This run uses the IHP SG13G2 PDK with a modified .lib file. The gates' delay, capacitance and power values were changed, so the results differ from those of the original IHP SG13G2. The other PDK files (.lef, .gds, wire RC) are unchanged.

===== config.mk =====
export PLATFORM = ihp-sg13g2
export DESIGN_NAME = kd_sort_ctrl
export DESIGN_NICKNAME = d
export VERILOG_FILES = /design/src/rtl/kd_sort_ctrl.sv
export SDC_FILE = /design/constraint.sdc
export NUM_CORES = 1
export LEC_CHECK = 0
export ABC_AREA = 0
export BUFFER_PORTS_ARGS = -buffer_cell sg13g2_buf_2
export CAP_MARGIN = 5
export CORE_UTILIZATION = 35
export CTS_BUF_LIST = sg13g2_buf_2
export DETAILED_ROUTE_END_ITERATION = 12
export GPL_TIMING_DRIVEN = 0
export LIB_FILES = /design/modified/sg13g2_stdcell_typ_1p20V_25C.lib
export PLACE_DENSITY = 0.63
export SLEW_MARGIN = 5
export SYNTH_ARGS = -nofsm -noshare
export SYNTH_HDL_FRONTEND = slang
export SYNTH_SLANG_ARGS = --single-unit

===== constraint.sdc =====
create_clock -name clk -period 8.45 [get_ports clk]
set_clock_uncertainty 0.05 [all_clocks]
set_input_delay 0 -clock clk [delete_from_list [all_inputs] [get_ports clk]]
set_output_delay 0 -clock clk [all_outputs]
set_load 0.01 [all_outputs]

===== src/rtl/kd_sort_ctrl.sv =====
// Sequencer for a kd-tree compare-exchange sort: walks every parent node once
// per pass, feeds an external CE element and repeats passes until clean.
module kd_sort_ctrl #(
    parameter int dim        = 3,
    parameter int data_range = 255,
    parameter int NODES      = 7,
    parameter int MAX_PASSES = 8,
    localparam int dim_size    = $clog2(data_range),
    localparam int center_size = dim * dim_size,
    localparam int axis_size   = $clog2(dim),
    localparam int IW          = $clog2(NODES),
    localparam int PW          = $clog2(MAX_PASSES) + 1
) (
    input  logic                   clk,
    input  logic                   rst,
    input  logic                   start,
    input  logic                   load_valid,
    input  logic [IW-1:0]          load_idx,
    input  logic [center_size-1:0] load_data,
    output logic                   load_ready,
    input  logic [IW-1:0]          rd_idx,
    output logic [center_size-1:0] rd_data,
    output logic                   busy,
    output logic                   done,
    output logic                   converged,
    output logic [PW-1:0]          pass_count,
    output logic                   ce_en,
    output logic                   ce_sorting,
    output logic                   ce_left_en,
    output logic                   ce_right_en,
    output logic [center_size-1:0] ce_left,
    output logic [center_size-1:0] ce_parent,
    output logic [center_size-1:0] ce_right,
    output logic [axis_size-1:0]   ce_axis,
    input  logic                   ce_stable,
    input  logic                   ce_left_switch,
    input  logic                   ce_parent_switch,
    input  logic                   ce_right_switch,
    input  logic [center_size-1:0] ce_new_left,
    input  logic [center_size-1:0] ce_new_parent,
    input  logic [center_size-1:0] ce_new_right
);

    typedef enum logic [2:0] {
        S_IDLE, S_ISSUE, S_CAPTURE, S_CHECK, S_DONE
    } state_t;

    localparam logic [IW+1:0] NODES_W = (IW+2)'(NODES);

    state_t                   r_state;
    logic [center_size-1:0]   r_node [NODES];
    logic [IW-1:0]            r_p;
    logic [axis_size-1:0]     r_axis;
    logic [PW-1:0]            r_pass;
    logic                     r_dirty;
    logic                     r_conv;

    logic [IW+1:0] w_p, w_l, w_r, w_nx;
    logic          w_l_en, w_r_en, w_new_lvl, w_sw;
    logic          w_ld_ok, w_rd_ok;
    logic          w_unused;

    assign w_unused  = ce_stable;
    assign w_p       = (IW+2)'(r_p);
    assign w_l       = {1'b0, r_p, 1'b1};
    assign w_r       = w_l + 1'b1;
    assign w_nx      = w_r + 1'b1;
    assign w_l_en    = w_l < NODES_W;
    assign w_r_en    = w_r < NODES_W;
    // Next node starts a new tree level when p+2 is a power of two
    assign w_new_lvl = ((w_p + 1'b1) & (w_p + 2'd2)) == '0;
    assign w_sw      = ce_parent_switch | (w_l_en & ce_left_switch)
                     | (w_r_en & ce_right_switch);
    assign w_ld_ok   = {2'b00, load_idx} < NODES_W;
    assign w_rd_ok   = {2'b00, rd_idx} < NODES_W;

    assign busy       = r_state != S_IDLE;
    assign load_ready = ~busy;
    assign done       = r_state == S_DONE;
    assign converged  = r_conv;
    assign pass_count = r_pass;
    assign rd_data    = w_rd_ok ? r_node[rd_idx] : '0;

    always_comb begin
        ce_en       = 1'b0;
        ce_sorting  = 1'b0;
        ce_left_en  = 1'b0;
        ce_right_en = 1'b0;
        ce_left     = '0;
        ce_parent   = '0;
        ce_right    = '0;
        ce_axis     = '0;
        if (r_state == S_ISSUE) begin
            ce_en       = 1'b1;
            ce_sorting  = 1'b1;
            ce_left_en  = w_l_en;
            ce_right_en = w_r_en;
            ce_parent   = r_node[r_p];
            ce_axis     = r_axis;
            if (w_l_en) ce_left  = r_node[w_l[IW-1:0]];
            if (w_r_en) ce_right = r_node[w_r[IW-1:0]];
        end
    end

    always_ff @(posedge clk or posedge rst) begin
        if (rst) begin
            r_state <= S_IDLE;
            r_p     <= '0;
            r_axis  <= '0;
            r_pass  <= '0;
            r_dirty <= 1'b0;
            r_conv  <= 1'b0;
            for (int i = 0; i < NODES; i++) r_node[i] <= '0;
        end else begin
            unique case (r_state)
                S_IDLE: begin
                    if (load_valid && w_ld_ok) r_node[load_idx] <= load_data;
                    if (start) begin
                        r_state <= S_ISSUE;
                        r_p     <= '0;
                        r_axis  <= '0;
                        r_pass  <= PW'(1);
                        r_dirty <= 1'b0;
                        r_conv  <= 1'b0;
                    end
                end
                S_ISSUE: r_state <= S_CAPTURE;
                S_CAPTURE: begin
                    r_node[r_p] <= ce_new_parent;
                    if (w_l_en) r_node[w_l[IW-1:0]] <= ce_new_left;
                    if (w_r_en) r_node[w_r[IW-1:0]] <= ce_new_right;
                    r_dirty <= r_dirty | w_sw;
                    if (w_nx < NODES_W) begin
                        r_p     <= r_p + 1'b1;
                        r_state <= S_ISSUE;
                        if (w_new_lvl)
                            r_axis <= (r_axis == axis_size'(dim - 1))
                                    ? '0 : r_axis + 1'b1;
                    end else begin
                        r_state <= S_CHECK;
                    end
                end
                S_CHECK: begin
                    if (r_dirty && r_pass < PW'(MAX_PASSES)) begin
                        r_pass  <= r_pass + 1'b1;
                        r_p     <= '0;
                        r_axis  <= '0;
                        r_dirty <= 1'b0;
                        r_state <= S_ISSUE;
                    end else begin
                        r_conv  <= ~r_dirty;
                        r_state <= S_DONE;
                    end
                end
                S_DONE:  r_state <= S_IDLE;
                default: r_state <= S_IDLE;
            endcase
        end
    end

endmodule


===== ihp-sg13g2_excerpts/config.mk =====
# Excerpt of ihp-sg13g2/config.mk
# A value set with ?= is a default, which the design's own settings replace.
export DONT_USE_CELLS += \
sg13g2_lgcp_1 \
sg13g2_sighold \
sg13g2_slgcp_1 \
sg13g2_dfrbp_2
export MIN_ROUTING_LAYER    ?= Metal2
export MAX_ROUTING_LAYER    ?= Metal5

===== ihp-sg13g2_excerpts/tech.lef =====
# Excerpt of ihp-sg13g2/lef/sg13g2_tech.lef
LAYER Metal1
  TYPE ROUTING ;
  DIRECTION HORIZONTAL ;
  PITCH 0.42 ;
  WIDTH 0.16 ;
END Metal1
LAYER Metal2
  TYPE ROUTING ;
  DIRECTION VERTICAL ;
  PITCH 0.48 ;
  WIDTH 0.20 ;
END Metal2
LAYER Metal3
  TYPE ROUTING ;
  DIRECTION HORIZONTAL ;
  PITCH 0.42 ;
  WIDTH 0.20 ;
END Metal3
LAYER Metal4
  TYPE ROUTING ;
  DIRECTION VERTICAL ;
  PITCH 0.48 ;
  WIDTH 0.20 ;
END Metal4
LAYER Metal5
  TYPE ROUTING ;
  DIRECTION HORIZONTAL ;
  PITCH 0.42 ;
  WIDTH 0.20 ;
END Metal5
# Excerpt of ihp-sg13g2/lef/sg13g2_stdcell.lef
SITE CoreSite
  CLASS CORE ;
  SIZE 0.48 BY 3.78 ;
END CoreSite

===== ihp-sg13g2_excerpts/setRC.tcl =====
# Excerpt of ihp-sg13g2/setRC.tcl
# kohm/um and pF/um, for estimates until the routed wires are extracted.
set_layer_rc -layer Metal2 -resistance 2.53519E-03 -capacitance 1.69121E-04
set_layer_rc -layer Metal3 -resistance 1.54329E-03 -capacitance 1.82832E-04
set_layer_rc -layer Metal4 -resistance 6.31424E-04 -capacitance 1.66454E-04
set_layer_rc -layer Metal5 -resistance 6.84051E-04 -capacitance 8.57431E-05
set_wire_rc -signal -resistance 2.07259E-03 -capacitance 1.73072E-04
set_wire_rc -clock -resistance 2.48603E-03 -capacitance 1.44812E-04

===== ihp-sg13g2_excerpts/modified/cells.lib =====
/* modified .lib (not the original values) */
/* An excerpt, not the whole library; the values are the modified ones that the flow read. Cells:
   for some kinds of gate, the type with the most instances after synthesis of the first run. Some
   cells of the worst setup path after synthesis of the first run are included. Some of that path's
   arcs have their delay table, with only the index points near the path's slews and loads. Of an
   arc's conditions, only those that set its delay on the path are kept. The other tables are
   samples, cut to their first index points. Other cells, attributes and tables are omitted. */
/* /design/modified/sg13g2_stdcell_typ_1p20V_25C.lib (modified) */
library (sg13g2_stdcell_typ_1p20V_25C) {
  delay_model : table_lookup;
  capacitive_load_unit (1,pf);
  leakage_power_unit : "1pW";
  time_unit : "1ns";
  voltage_unit : "1V";
  input_threshold_pct_fall : 50;
  input_threshold_pct_rise : 50;
  nom_voltage : 1.2;
  output_threshold_pct_fall : 50;
  output_threshold_pct_rise : 50;
  slew_lower_threshold_pct_fall : 20;
  slew_lower_threshold_pct_rise : 20;
  slew_upper_threshold_pct_fall : 80;
  slew_upper_threshold_pct_rise : 80;
  power_lut_template (POWER_7x7ds1) {
    variable_1 : input_transition_time;
    variable_2 : total_output_net_capacitance;
  }
  lu_table_template (TIMING_DELAY_7x7ds1) {
    variable_1 : input_net_transition;
    variable_2 : total_output_net_capacitance;
  }
  power_lut_template (passive_POWER_7x1ds1) {
    variable_1 : input_transition_time;
  }
  cell (sg13g2_a22oi_1) {
    area : 10.8486;
    cell_leakage_power : 230.516;
    pin (Y) {
      direction : "output";
      function : "!((A1*A2)+(B1*B2))";
      timing () {
        related_pin : "A2";
        timing_sense : negative_unate;
        timing_type : combinational;
        when : "(A1 * B1)";
        cell_rise (TIMING_DELAY_7x7ds1) {
          index_1 ("0.0186, 0.0966");
          index_2 ("0.001, 0.0234, 0.039");
          values ( \
            "0.0534105, 0.167188, 0.245029", \
            "0.0795504, 0.196577, 0.274899" \
          );
        }
      }
      internal_power () {
        related_pin : "B2";
        rise_power (POWER_7x7ds1) {
          index_1 ("0.0186, 0.0966, 0.174");
          index_2 ("0.001, 0.0234, 0.039");
          values ( \
            "0.0025071, 0.00274384, 0.00273242", \
            "0.00225054, 0.00252477, 0.00258331", \
            "0.00230132, 0.00250596, 0.0024977" \
          );
        }
      }
    }
    pin (A1) {
      direction : "input";
      capacitance : 0.00319672;
    }
    pin (A2) {
      direction : "input";
      capacitance : 0.00318856;
    }
    pin (B1) {
      direction : "input";
      capacitance : 0.00312901;
    }
    pin (B2) {
      direction : "input";
      capacitance : 0.00310585;
    }
  }
  cell (sg13g2_and2_1) {
    area : 9.072;
    cell_leakage_power : 115.592;
    pin (X) {
      direction : "output";
      function : "(A*B)";
      timing () {
        related_pin : "A";
        timing_sense : positive_unate;
        timing_type : combinational;
        cell_rise (TIMING_DELAY_7x7ds1) {
          index_1 ("0.0186, 0.0966, 0.174");
          index_2 ("0.001, 0.0234, 0.039");
          values ( \
            "0.0550269, 0.112118, 0.148392", \
            "0.0817444, 0.139643, 0.175854", \
            "0.0992771, 0.157862, 0.19426" \
          );
        }
      }
    }
    pin (A) {
      direction : "input";
      capacitance : 0.00231373;
    }
    pin (B) {
      direction : "input";
      capacitance : 0.00230787;
    }
  }
  cell (sg13g2_buf_1) {
    area : 7.2576;
    cell_leakage_power : 95.9758;
    pin (X) {
      direction : "output";
      function : "A";
    }
    pin (A) {
      direction : "input";
      capacitance : 0.00215022;
    }
  }
  cell (sg13g2_buf_8) {
    area : 23.5872;
    pin (X) {
      direction : "output";
      function : "A";
      timing () {
        related_pin : "A";
        timing_sense : positive_unate;
        timing_type : combinational;
        cell_rise (TIMING_DELAY_7x7ds1) {
          index_1 ("0.0186, 0.0966, 0.174");
          index_2 ("0.001, 0.1872");
          values ( \
            "0.0480485, 0.110691", \
            "0.0805635, 0.144218", \
            "0.101717, 0.16706" \
          );
        }
      }
    }
    pin (A) {
      direction : "input";
      capacitance : 0.00813749;
    }
  }
  cell (sg13g2_dfrbpq_1) {
    area : 48.9888;
    cell_leakage_power : 658.566;
    pin (Q) {
      direction : "output";
      function : "IQ";
      timing () {
        related_pin : "CLK";
        timing_sense : non_unate;
        timing_type : rising_edge;
        cell_fall (TIMING_DELAY_7x7ds1) {
          index_1 ("0.0186, 0.0966");
          index_2 ("0.001, 0.0234");
          values ( \
            "0.161999, 0.219574", \
            "0.201489, 0.259196" \
          );
        }
      }
    }
    pin (CLK) {
      direction : "input";
      capacitance : 0.00240962;
      internal_power () {
        rise_power (passive_POWER_7x1ds1) {
          index_1 ("0.0186, 0.0966");
          values ( \
            "0.0171225, 0.0165238" \
          );
        }
      }
    }
    pin (D) {
      direction : "input";
      capacitance : 0.00123507;
    }
    pin (RESET_B) {
      direction : "input";
      capacitance : 0.00442539;
    }
    ff (IQ,IQN) {
      clear : "RESET_B'";
      clocked_on : "CLK";
      next_state : "D";
    }
  }
  cell (sg13g2_inv_1) {
    area : 5.4432;
    cell_leakage_power : 59.223;
    pin (Y) {
      direction : "output";
      function : "!(A)";
      timing () {
        related_pin : "A";
        timing_sense : negative_unate;
        timing_type : combinational;
        cell_rise (TIMING_DELAY_7x7ds1) {
          index_1 ("0.0186, 0.0966");
          index_2 ("0.001, 0.0234, 0.039");
          values ( \
            "0.0281736, 0.116309, 0.175548", \
            "0.0545718, 0.174509, 0.236109" \
          );
        }
      }
    }
    pin (A) {
      direction : "input";
      capacitance : 0.00272408;
    }
  }
  cell (sg13g2_mux2_1) {
    area : 18.144;
    cell_leakage_power : 197.071;
    pin (X) {
      direction : "output";
      function : "(!S*A0)+(S*A1)";
      timing () {
        related_pin : "A0";
        timing_sense : positive_unate;
        timing_type : combinational;
        cell_rise (TIMING_DELAY_7x7ds1) {
          index_1 ("0.0186, 0.0966, 0.174");
          index_2 ("0.001, 0.0234");
          values ( \
            "0.0645429, 0.122237", \
            "0.0935559, 0.151521", \
            "0.113299, 0.171994" \
          );
        }
      }
      internal_power () {
        related_pin : "S";
        rise_power (POWER_7x7ds1) {
          index_1 ("0.0186, 0.0966, 0.174");
          index_2 ("0.001, 0.0234");
          values ( \
            "0.0121629, 0.0126729", \
            "0.0120405, 0.0125246", \
            "0.0119987, 0.0123879" \
          );
        }
      }
    }
    pin (A0) {
      direction : "input";
      capacitance : 0.00272494;
    }
    pin (A1) {
      direction : "input";
      capacitance : 0.00282692;
    }
    pin (S) {
      direction : "input";
      capacitance : 0.0049493;
    }
  }
  cell (sg13g2_nand2_1) {
    area : 7.2576;
    cell_leakage_power : 87.7452;
    pin (Y) {
      direction : "output";
      function : "!(A*B)";
    }
    pin (A) {
      direction : "input";
      capacitance : 0.00282821;
    }
    pin (B) {
      direction : "input";
      capacitance : 0.00291856;
    }
  }
  cell (sg13g2_nand2_2) {
    area : 10.8864;
    pin (Y) {
      direction : "output";
      function : "!(A*B)";
      timing () {
        related_pin : "B";
        timing_sense : negative_unate;
        timing_type : combinational;
        cell_rise (TIMING_DELAY_7x7ds1) {
          index_1 ("0.0966, 0.174");
          index_2 ("0.001, 0.0468");
          values ( \
            "0.0516991, 0.141514", \
            "0.0648714, 0.178129" \
          );
        }
      }
    }
    pin (A) {
      direction : "input";
      capacitance : 0.00547979;
    }
    pin (B) {
      direction : "input";
      capacitance : 0.00559887;
    }
  }
  cell (sg13g2_nor2_1) {
    area : 7.2576;
    cell_leakage_power : 100.337;
    pin (Y) {
      direction : "output";
      function : "!(A+B)";
    }
    pin (A) {
      direction : "input";
      capacitance : 0.00392248;
    }
    pin (B) {
      direction : "input";
      capacitance : 0.00376559;
    }
  }
  cell (sg13g2_nor3_2) {
    area : 16.3296;
    pin (Y) {
      direction : "output";
      function : "!(A+B+C)";
      timing () {
        related_pin : "A";
        timing_sense : negative_unate;
        timing_type : combinational;
        cell_rise (TIMING_DELAY_7x7ds1) {
          index_1 ("0.0186, 0.0966");
          index_2 ("0.001, 0.0468");
          values ( \
            "0.0851809, 0.334906", \
            "0.115766, 0.368283" \
          );
        }
      }
    }
    pin (A) {
      direction : "input";
      capacitance : 0.00743;
    }
    pin (B) {
      direction : "input";
      capacitance : 0.00741982;
    }
    pin (C) {
      direction : "input";
      capacitance : 0.00718769;
    }
  }
  cell (sg13g2_o21ai_1) {
    area : 9.072;
    cell_leakage_power : 120.308;
    pin (Y) {
      direction : "output";
      function : "!((A1+A2)*B1)";
      timing () {
        related_pin : "B1";
        timing_sense : negative_unate;
        timing_type : combinational;
        when : "(!A1 * A2)";
        cell_fall (TIMING_DELAY_7x7ds1) {
          index_1 ("0.0186, 0.0966");
          index_2 ("0.001, 0.0234");
          values ( \
            "0.0360284, 0.147997", \
            "0.0605561, 0.194588" \
          );
        }
      }
    }
    pin (A1) {
      direction : "input";
      capacitance : 0.00377614;
    }
    pin (A2) {
      direction : "input";
      capacitance : 0.00374147;
    }
    pin (B1) {
      direction : "input";
      capacitance : 0.00359479;
    }
  }
  cell (sg13g2_or2_1) {
    area : 9.072;
    cell_leakage_power : 110.299;
    pin (X) {
      direction : "output";
      function : "(A+B)";
      timing () {
        related_pin : "A";
        timing_sense : positive_unate;
        timing_type : combinational;
        cell_rise (TIMING_DELAY_7x7ds1) {
          index_1 ("0.0186, 0.0966");
          index_2 ("0.001, 0.0234, 0.039");
          values ( \
            "0.0417114, 0.0905323, 0.122673", \
            "0.0692125, 0.118421, 0.1506" \
          );
        }
      }
    }
    pin (A) {
      direction : "input";
      capacitance : 0.00259219;
    }
    pin (B) {
      direction : "input";
      capacitance : 0.00241198;
    }
  }
}

(results with the modified .lib)
Word-level counts from Yosys, hierarchy flattened
Index checks and enable logic that the tools add are counted.
{"block": "totals", "regBits": 182, "input_bits": 110}
{"block": "classes", "add_sub_neg": 7, "magnitude_cmp": 15, "eq_ne": 11, "muxes": 61, "bitwise": 13, "n_reduce_logical": 18}
{"operator": "168-bit bitwise mux", "n": 4}
{"operator": "168-bit 2-to-1 mux", "n": 4}
{"operator": "24-bit 2-to-1 mux", "n": 18}
{"operator": "168-bit case mux with 2 select lines", "n": 1}
{"operator": "24-bit binary-select mux with 3-bit select", "n": 4}
{"operator": "24-bit demux with 3-bit select", "n": 4}
{"operator": "4-bit >= comparator, second input constant", "n": 5}
{"operator": "3-bit NOT with 4-bit output", "n": 5}
{"operator": "4-bit by 1-bit < comparator with 1-bit output, second input constant", "n": 4}
{"operator": "3-bit 2-to-1 mux", "n": 5}
{"operator": "2-bit 2-to-1 mux", "n": 7}
{"operator": "2-bit inequality test, second input constant", "n": 6}
{"operator": "3-bit case mux with 4 select lines", "n": 1}
{"operator": "5-bit by 3-bit < comparator with 1-bit output, second input constant", "n": 2}
{"operator": "3-bit case mux with 3 select lines", "n": 1}
{"operator": "3-bit AND reduction", "n": 3}
{"operator": "4-bit 2-to-1 mux", "n": 2}
{"operator": "4-bit case mux with 2 select lines", "n": 1}
{"operator": "3-bit by 2-bit equality test with 1-bit output, second input constant", "n": 2}
{"operator": "1-bit logical AND", "n": 6}
{"operator": "3-bit < comparator, second input constant", "n": 2}
{"operator": "1-bit 2-to-1 mux", "n": 6}
{"operator": "2-bit case mux with 3 select lines", "n": 1}
{"operator": "3-bit nonzero test", "n": 2}
{"operator": "24 further kinds", "n": 29}

Longest topological paths before layout
Gate-level depths: netlist of the first run.
{"block": "logic_depth", "word_depth": 12, "mapped_depth": 11, "depth_no_buf": 5}

Worst setup path before layout of the first run
No wires, ideal clock.
{"block": "synth_timing", "path_type": "register -> register", "from": "reg r_state[0]", "to": "reg r_node[129] (netlist name)", "setup_time_ps": 131, "arrival_time_ps": 1022, "setup_slack_ps": 7247, "path_stages_with_launch": 10, "path_buffers": 4, "period_less_slack_ps": 1203, "path_cell_list": "dfrbpq_1 buf_16 nor3_2 buf_8 nand4_1 nand2_2 buf_8 buf_16 o21ai_1 a22oi_1"}
{"block": "synth_via", "elab_chain_len": 3, "elab_cells_between_ends": 6}
{"item": "start, declared", "line": "50", "source": "state_t r_state;"}
{"item": "start signal, assigned", "line": "107", "source": "r_state <= S_IDLE;"}
{"item": "start signal, assigned", "line": "119", "source": "r_state <= S_ISSUE;"}
{"item": "start signal, assigned", "line": "127", "source": "S_ISSUE: r_state <= S_CAPTURE;"}
{"item": "3-bit by 2-bit equality test with 1-bit output / 3-bit logical NOT (equally long branches)", "line": "115", "source": "unique case (r_state)"}
{"item": "2-bit nonzero test (no source line) / 2-bit inequality test (equally long branches)"}
{"item": "2-bit AND reduction (no source line)"}
{"item": "end signal, assigned by index", "line": "117", "source": "if (load_valid && w_ld_ok) r_node[load_idx] <= load_data;"}
{"item": "end signal, assigned by index", "line": "129", "source": "r_node[r_p] <= ce_new_parent;"}
{"item": "end signal, assigned by index", "line": "130", "source": "if (w_l_en) r_node[w_l[IW-1:0]] <= ce_new_left;"}
{"item": "end, declared", "line": "51", "source": "logic [center_size-1:0] r_node [NODES];"}
Several ways; a longest one is shown, not always the timed one.
A chain may end at the register's enable or synchronous reset.

Final worst setup path of the first run
{"block": "layout_timing", "from": "reg r_p[1]", "to": "reg r_node[103] (netlist name)"}
{"block": "layout_via", "elab_chain_len": 12, "elab_cells_between_ends": 28}
{"item": "start, declared", "line": "52", "source": "logic [IW-1:0] r_p;"}
{"item": "start signal, assigned", "line": "134", "source": "r_p <= r_p + 1'b1;"}
{"item": "3-bit NOT with 4-bit output (not written as such)", "line": "129"}
{"item": "4-bit >= comparator (not written as such) / 4-bit by 1-bit < comparator with 1-bit output (equally long branches)", "line": "129"}
{"item": "1-bit logical AND (not written as such)", "line": "129"}
{"item": "24-bit 2-to-1 mux (not written as such)", "line": "129"}
{"item": "24-bit demux with 3-bit select", "line": "129"}
{"item": "168-bit bitwise mux", "line": "129"}
{"item": "168-bit bitwise mux", "line": "130"}
{"item": "168-bit 2-to-1 mux", "line": "130"}
{"item": "168-bit 2-to-1 mux", "line": "115"}
{"item": "168-bit bitwise mux", "line": "131", "source": "if (w_r_en) r_node[w_r[IW-1:0]] <= ce_new_right;"}
{"item": "168-bit 2-to-1 mux (*)", "line": "131"}
{"item": "168-bit case mux with 2 select lines (*)", "line": "115"}
{"item": "end signal, assigned by index", "line": "117"}
{"item": "end signal, assigned by index", "line": "130"}
{"item": "end signal, assigned by index", "line": "131"}
Mark *: on every way between the ends. The rest lies on a longest branch, timed or not. The select of a mux whose other input is x is not followed.

Use of the excerpt's cells after synthesis of the first run
{"cell_type": "a22oi_1", "n": 287, "total_area_um2": 3113.5}
{"cell_type": "buf_1", "n": 224, "total_area_um2": 1625.7}
{"cell_type": "dfrbpq_1", "n": 182, "total_area_um2": 8916.0}
{"cell_type": "o21ai_1", "n": 163, "total_area_um2": 1478.7}
{"cell_type": "nand2_1", "n": 158, "total_area_um2": 1146.7}
{"cell_type": "inv_1", "n": 149, "total_area_um2": 811.0}
{"cell_type": "mux2_1", "n": 144, "total_area_um2": 2612.7}
{"cell_type": "nor2_1", "n": 100, "total_area_um2": 725.8}
{"cell_type": "and2_1", "n": 29, "total_area_um2": 263.1}
{"cell_type": "buf_8", "n": 7, "total_area_um2": 165.1}
{"cell_type": "or2_1", "n": 3, "total_area_um2": 27.2}
{"cell_type": "nor3_2", "n": 2, "total_area_um2": 32.7}
{"cell_type": "nand2_2", "n": 1, "total_area_um2": 10.9}
{"cell_type": "other types (20)", "n": 427, "total_area_um2": 6682.4}
{"cell_type": "total", "n": 1876, "total_area_um2": 27611.6}

Cell delays on the worst setup path before layout of the first run
No wires, ideal clock.
{"block": "synth_path_start", "path_type": "register -> register", "launch_clock_arrival_ns": 0.0000}
{"cell_type": "dfrbpq_1", "arc": "CLK to Q", "edges": "rise to fall", "input_slew_ns": 0.0000, "output_load_pF": 0.0159, "arc_delay_ns": 0.1909}
{"cell_type": "buf_16", "arc": "A to X", "edges": "fall to fall", "input_slew_ns": 0.0601, "output_load_pF": 0.0219, "arc_delay_ns": 0.0745}
{"cell_type": "nor3_2", "arc": "A to Y", "edges": "fall to rise", "input_slew_ns": 0.0185, "output_load_pF": 0.0137, "arc_delay_ns": 0.1542}
{"cell_type": "buf_8", "arc": "A to X", "edges": "rise to rise", "input_slew_ns": 0.1482, "output_load_pF": 0.0387, "arc_delay_ns": 0.1078}
{"cell_type": "nand4_1", "arc": "C to Y", "edges": "rise to fall", "input_slew_ns": 0.0328, "output_load_pF": 0.0076, "arc_delay_ns": 0.1449}
{"cell_type": "nand2_2", "arc": "B to Y", "edges": "fall to rise", "input_slew_ns": 0.1294, "output_load_pF": 0.0166, "arc_delay_ns": 0.0912}
{"cell_type": "buf_8", "arc": "A to X", "edges": "rise to rise", "input_slew_ns": 0.0698, "output_load_pF": 0.0497, "arc_delay_ns": 0.0860}
{"cell_type": "buf_16", "arc": "A to X", "edges": "rise to rise", "input_slew_ns": 0.0343, "output_load_pF": 0.0370, "arc_delay_ns": 0.0608}
{"cell_type": "o21ai_1", "arc": "B1 to Y", "edges": "rise to fall", "input_slew_ns": 0.0205, "output_load_pF": 0.0031, "arc_delay_ns": 0.0474}
{"cell_type": "a22oi_1", "arc": "A2 to Y", "edges": "fall to rise", "input_slew_ns": 0.0471, "output_load_pF": 0.0012, "arc_delay_ns": 0.0641}
{"block": "synth_path_end", "arrival_time_ns": 1.0217, "t_required_ns": 8.2689, "setup_slack_ns": 7.2472}

(results with the modified .lib)
==> impl_metrics.toml, run 1 <==
[power_and_ir_drop]
p_switching_uw = 1980
finalPower_uw = 6270
leakagePower_uw = 4.48
p_seq_frac = 0.453
p_clk_frac = 0.064
cellPowerDensity_nw_per_um2 = 185
p_sw_frac = 0.315
pwr-share-comb = 0.482
p_int_uw = 4290
vdd_drop_max_mv = 4.12

[synthesis]
synth_nets = 1986
syn_inst = 1876
yosysMostFrequentCell = "a22oi_1"
synth_top_area_frac = 0.323
ys.flop_type = "dfrbpq_1"
yosys_register_bits = 182
syn_area_um2 = 27600
ys_types = 33
avgSynthCellArea_um2 = 14.7
synth_top_area_cell = "dfrbpq_1"
yosys-top-cells-count = "a22oi_1, buf_1, dfrbpq_1"
yosys_warnings = 1
synth_area_leaders = "dfrbpq_1, a22oi_1, mux4_1"
seq_area_frac_synth = 0.323

[cts]
cts_tree = "built"
cts_sinks = 182
clk_pin_slew_worst_paths_ns = 0.08
htree_num_levels = 5
postCtsSetupBuffers = 0
cts_buffer_depth = 3
cts_root_buf = "buf_2"
cts_resized = 0
clk_latency_ns = 0.41
ctsHoldBuffers = 181
numCtsBuffers = 49

[routing]
drt_iter0_drc = 2085
routed_wl_um = 113000
wl_per_cell_um = 45.9
viasPerCell = 7.49
num_vias = 18500
firstDrtPassIters = 5
final_antenna_net_count = 0
drc = 0

[global_routing]
grt_pass1_wl_um = 156000
grt_max_degree = 17
antenna_found_initial = 0
grt_overflow = 0
grt_pass1_vias = 17800
grt.total_usage = 0.145

[critical_path]
worst_path_max_delay_cell = "buf_1"
cpPeakStageDelay_ns = 0.34
crit_top_cell = "buf_1"
critPathMaxFanout = 8
worstSetupStartpointType = "register"
cp.arrival_ns = 3.09
crit_path_end_kind = "register"
path_class = "reg2reg"
cp_cell_sequence = "buf_4 > buf_1 > buf_4 > buf_1 > buf_2 > buf_1 > buf_1 > buf_1 > mux2_1 > dlygate4sd3_1 > a22oi_1 > dlygate4sd3_1 > nand2_1"
cp.required_ns = 8.69

[sta]
slew_violations = 0
period_share = 0.338
finalHoldViolations = 0
worst_slack_ns = 5.59
finalSetupViolCount = 0
fin_crit_ns = 2.86
fmax_ghz = 0.350
relSlewSlack = 0.808
drv_fanout = 1
worst_slew_pin_slew_ns = 0.482
hold-worst-slack_ns = 0.0572
rsz0062_at_grt = "false"
setup_tns_ns = 0

[flow_run]
drv_cap = 0

[floorplan]
ios = 220
die_h_um = 316
die_x_um = 316
die-area_um2 = 99800
fp.coreArea_um2 = 77400
tap-cell-count = 0
rows = 73
start_util = 0.357

[final_layout]
drive_gt1_frac = 0.133
antennaDiodeCount = 0
syn2layout_area_growth_pct = 23.0
num-fill-cells = 4828
design_area_um2 = 34000
fin_nets = 2570

[placed_design]
placed_cell_area_um2 = 30500
numPortBuffers = 162
place_hpwl_um = 90800
place_ws_ns = 6.15
gp_congestion = 0.550

[min_path]
min_path_type = "in2reg"

[status]
violations = "max-fanout violations"
status = "complete, but fails checks"
[critical path: cells and delay by family (launching register included)]
family                 cells  cell delay (ns)
AND/OR/NAND/NOR            1             0.05
flip-flops                 1             0.20
buffers and inverters     10             2.17
AO/OA/AOI/OAI              1             0.06
multiplexers               1             0.19
[area by class of cell]
class	count	area [µm²]	share of cell area
clock buffer	59	535	0.0158
multi-input combinational	1220	15000	0.441
sequential	182	8920	0.262
timing repair buffer	533	5810	0.171
inverter	156	865	0.0255
buffer	318	2860	0.0842
[per-layer routing]
metal   up-vias  global-route usage  wire, µm
Metal1     8064                   -         -
Metal2     8799               0.307     45600
Metal3     1491               0.248     53000
Metal4      137              0.0196     12000
Metal5        -             0.00969      2720
[worst paths after layout]
path	startpoint	to	slack, ns	cells after the start
worst max-delay path	r_p[1]	r_node[103]	5.59	13
worst min-delay path	load_idx[1]	r_node[19]	0.06	5
worst max register to register	r_p[1]	r_node[103]	5.59	13
worst min register to register	r_dirty	r_dirty	0.27	2
max in group asynchronous	rst	r_node[118]	7.58	6
min in group asynchronous	rst	r_node[145]	0.18	3
[power by group through the flow]
| stage | clock network [µW] | registers [µW] | logic [µW] |
|---|---|---|---|
| detailed placement | 0 | 2870 | 2810 |
| global route | 426 | 2870 | 3180 |
| finish | 403 | 2840 | 3030 |
| CTS | 386 | 2830 | 2950 |
| global placement | 0 | 2900 | 2630 |
| floorplan | 0 | 2830 | 1860 |
[kinds of logic (layout without fill, tap and decap cells)]
logic type | count (synthesis) | after routing | synth area share
compound gates | 582 | 582 | 0.225
buf+inv | 474 | 1066 | 0.135
simple gates | 423 | 423 | 0.125
mux | 215 | 215 | 0.193
flops | 182 | 182 | 0.323
[registers in the layout, indices dropped and copies added, names as in the netlist]
| register | flops |
|---|---|
| r_dirty | 1 |
| pass_count | 4 |
| r_p | 3 |
| converged | 1 |
| r_state | 3 |
| r_node | 168 |
| r_axis | 2 |
[metrics by stage]
stage	util	cells
floorplan	-	1876
global placement	0.376	2038
detailed placement	0.394	2227
CTS	0.439	2467
global route	0.439	2468
finish	0.439	2468
[placed cells by master (no fill, tap or decap), types with 28 or more instances in the layout]
cell / netlist / final
buf_1: 224 / 413
a22oi_1: 287 / 287
buf_2: 58 / 279
dfrbpq_1: 182 / 182
dlygate4sd3_1: 0 / 182
o21ai_1: 163 / 163
nand2_1: 158 / 158
inv_1: 149 / 149
mux2_1: 144 / 144
nor2_1: 100 / 100
a221oi_1: 73 / 73
mux4_1: 71 / 71
a21oi_1: 54 / 54
nand2b_1: 50 / 50
nor2b_1: 34 / 34
and2_1: 29 / 29
nor3_1: 28 / 28
Note: power is estimated with default switching activity, not from simulation.
==> run 2, diff against run 1 <==
--- a/config.mk
+++ b/config.mk
@@ -13,7 +13,7 @@
 export DETAILED_ROUTE_END_ITERATION = 12
 export GPL_TIMING_DRIVEN = 0
 export LIB_FILES = /design/modified/sg13g2_stdcell_typ_1p20V_25C.lib
-export PLACE_DENSITY = 0.63
+export PLACE_DENSITY = 0.65
 export SLEW_MARGIN = 5
 export SYNTH_ARGS = -nofsm -noshare
 export SYNTH_HDL_FRONTEND = slang
==> constraint.sdc (replaced) <==
create_clock -name clk -period 2.6 [get_ports clk]
set_clock_uncertainty 0.05 [all_clocks]
set_input_delay 0 -clock clk [delete_from_list [all_inputs] [get_ports clk]]
set_output_delay 0 -clock clk [all_outputs]
set_load 0.01 [all_outputs]
(results with the modified .lib)
==> impl_metrics.toml, run 2 (synthesis results as in run 1) <==
[status]
status = "complete, but fails checks"
violations = "max-fanout violations"

[sta]
worst_slack_ns = 0.0416
fin_crit_ns = 2.56
finalHoldViolations = 0
period_share = 0.984
fmax_ghz = 0.391
worst_slew_pin_slew_ns = 0.510
relSlewSlack = 0.796
rsz0062_at_grt = "false"
drv_fanout = 1
setup_tns_ns = 0
finalSetupViolCount = 0
slew_violations = 0

[global_routing]
grt_max_degree = 17
grt_pass1_vias = 17600
antenna_found_initial = 0
grt_pass1_wl_um = 155000
grt_overflow = 0
grt.total_usage = 0.143

[floorplan]
die_h_um = 316
start_util = 0.357
ios = 220
die_x_um = 316
fp.coreArea_um2 = 77400
tap-cell-count = 0
rows = 73
die-area_um2 = 99800

[cts]
numCtsBuffers = 49
htree_num_levels = 5
clk_pin_slew_worst_paths_ns = 0.08
cts_root_buf = "buf_2"
cts_tree = "built"
cts_sinks = 182
clk_latency_ns = 0.41
cts_buffer_depth = 3

[placed_design]
placed_cell_area_um2 = 30500
numPortBuffers = 162
gp_congestion = 0.557
place_hpwl_um = 90500
place_ws_ns = 0.366

[routing]
firstDrtPassIters = 5
final_antenna_net_count = 0
viasPerCell = 7.50
num_vias = 18400
drt_iter0_drc = 1930
wl_per_cell_um = 45.6
routed_wl_um = 112000
drc = 0

[critical_path]
worstSetupStartpointType = "register"
path_class = "reg2reg"
r2r_end = "r_node[92]"
timing.rr.start = "r_p[1]"
critPathMaxFanout = 8
cp.arrival_ns = 2.81
crit_path_end_kind = "register"
rrSetupSlack_ns = 0.04
cp.required_ns = 2.85
reg2reg_depth = 12

[min_path]
min_path_type = "in2async"

[final_layout]
largest_reg_flops = 168
antennaDiodeCount = 0
num-fill-cells = 4786
layout_commonest_cell = "buf_1"
fin_nets = 2560
regArea_um2 = 8920
regMostFlops = "r_node"
multi_input_area_um2 = 15000
design_area_um2 = 33800
syn2layout_area_growth_pct = 22.4
drive_gt1_frac = 0.136
final_cell_mix = "buf_1, a22oi_1, buf_2, dfrbpq_1, dlygate4sd3_1"

[power_and_ir_drop]
vdd_drop_max_mv = 10.5
cellPowerDensity_nw_per_um2 = 603
leakagePower_uw = 4.51

[flow_run]
drv_cap = 0
[run 2: through the flow]
step,utilization,hold slack (ns),total power (µW),std cells
finish,0.437,0.0455,20400,2458
global route,0.437,0.00666,21000,2458
CTS,0.437,0.000528,20000,2456
detailed placement,0.394,0.157,18400,2228
global placement,0.376,0.154,17900,2038
floorplan,-,0.121,15200,1876
[run 2: per-layer routing]
layer   track usage  vias up  routed length [µm]
Metal5      0.00875        -                2310
Metal4       0.0208      109               11800
Metal3        0.246     1506               53000
Metal2        0.302     8783               45100
Metal1            -     8049                   -
[run 2: timing repair]
action | 4_1_cts | 5_1_grt
setup buffers | 0 | 0
hold buffers | 169 | 2
setup endpoints to repair | 9 | 11
hold endpoints to repair | 175 | 3
gates resized for setup | 1 | 3
[run 2: final cells by class]
class,instances,share of cell area
Timing Repair Buffer,523,0.167
Clock buffer,59,0.0158
Sequential cell,182,0.264
Inverter,156,0.0257
Buffer,318,0.0846
Multi-Input combinational cell,1220,0.443
[run 2: worst max-delay path by stage]
| stage | slack [ns] | start | to | cells past startpoint |
|---|---|---|---|---|
| after global routing | 0.03 | r_p[1] | r_node[92] | 12 |
| after detailed placement | 0.37 | r_state[1] | r_node[124] | 13 |
| after global placement | -0.81 | rst | r_node[98] | 2 |
| final | 0.04 | r_p[1] | r_node[92] | 12 |
| after CTS | 0.02 | r_state[1] | ce_right_en | 15 |
| after floorplan | 0.45 | rst | converged | 1 |
[run 2: where the power goes]
group	total, µW	switching (µW)	internal, µW
clock	1290	768	521
combinational	9830	5050	4790
sequential	9250	620	8630
total	20400	6430	13900
[run 2: worst max-delay path, stage by stage (launching register included)]
cell and delay, ns:
dfrbpq_1 0.20, buf_4 0.07, buf_1 0.16, buf_4 0.13
buf_1 0.16, buf_2 0.15, buf_2 0.17, buf_2 0.12
buf_1 0.24, mux2_1 0.18, dlygate4sd3_1 0.33, a221oi_1 0.12
dlygate4sd3_1 0.35
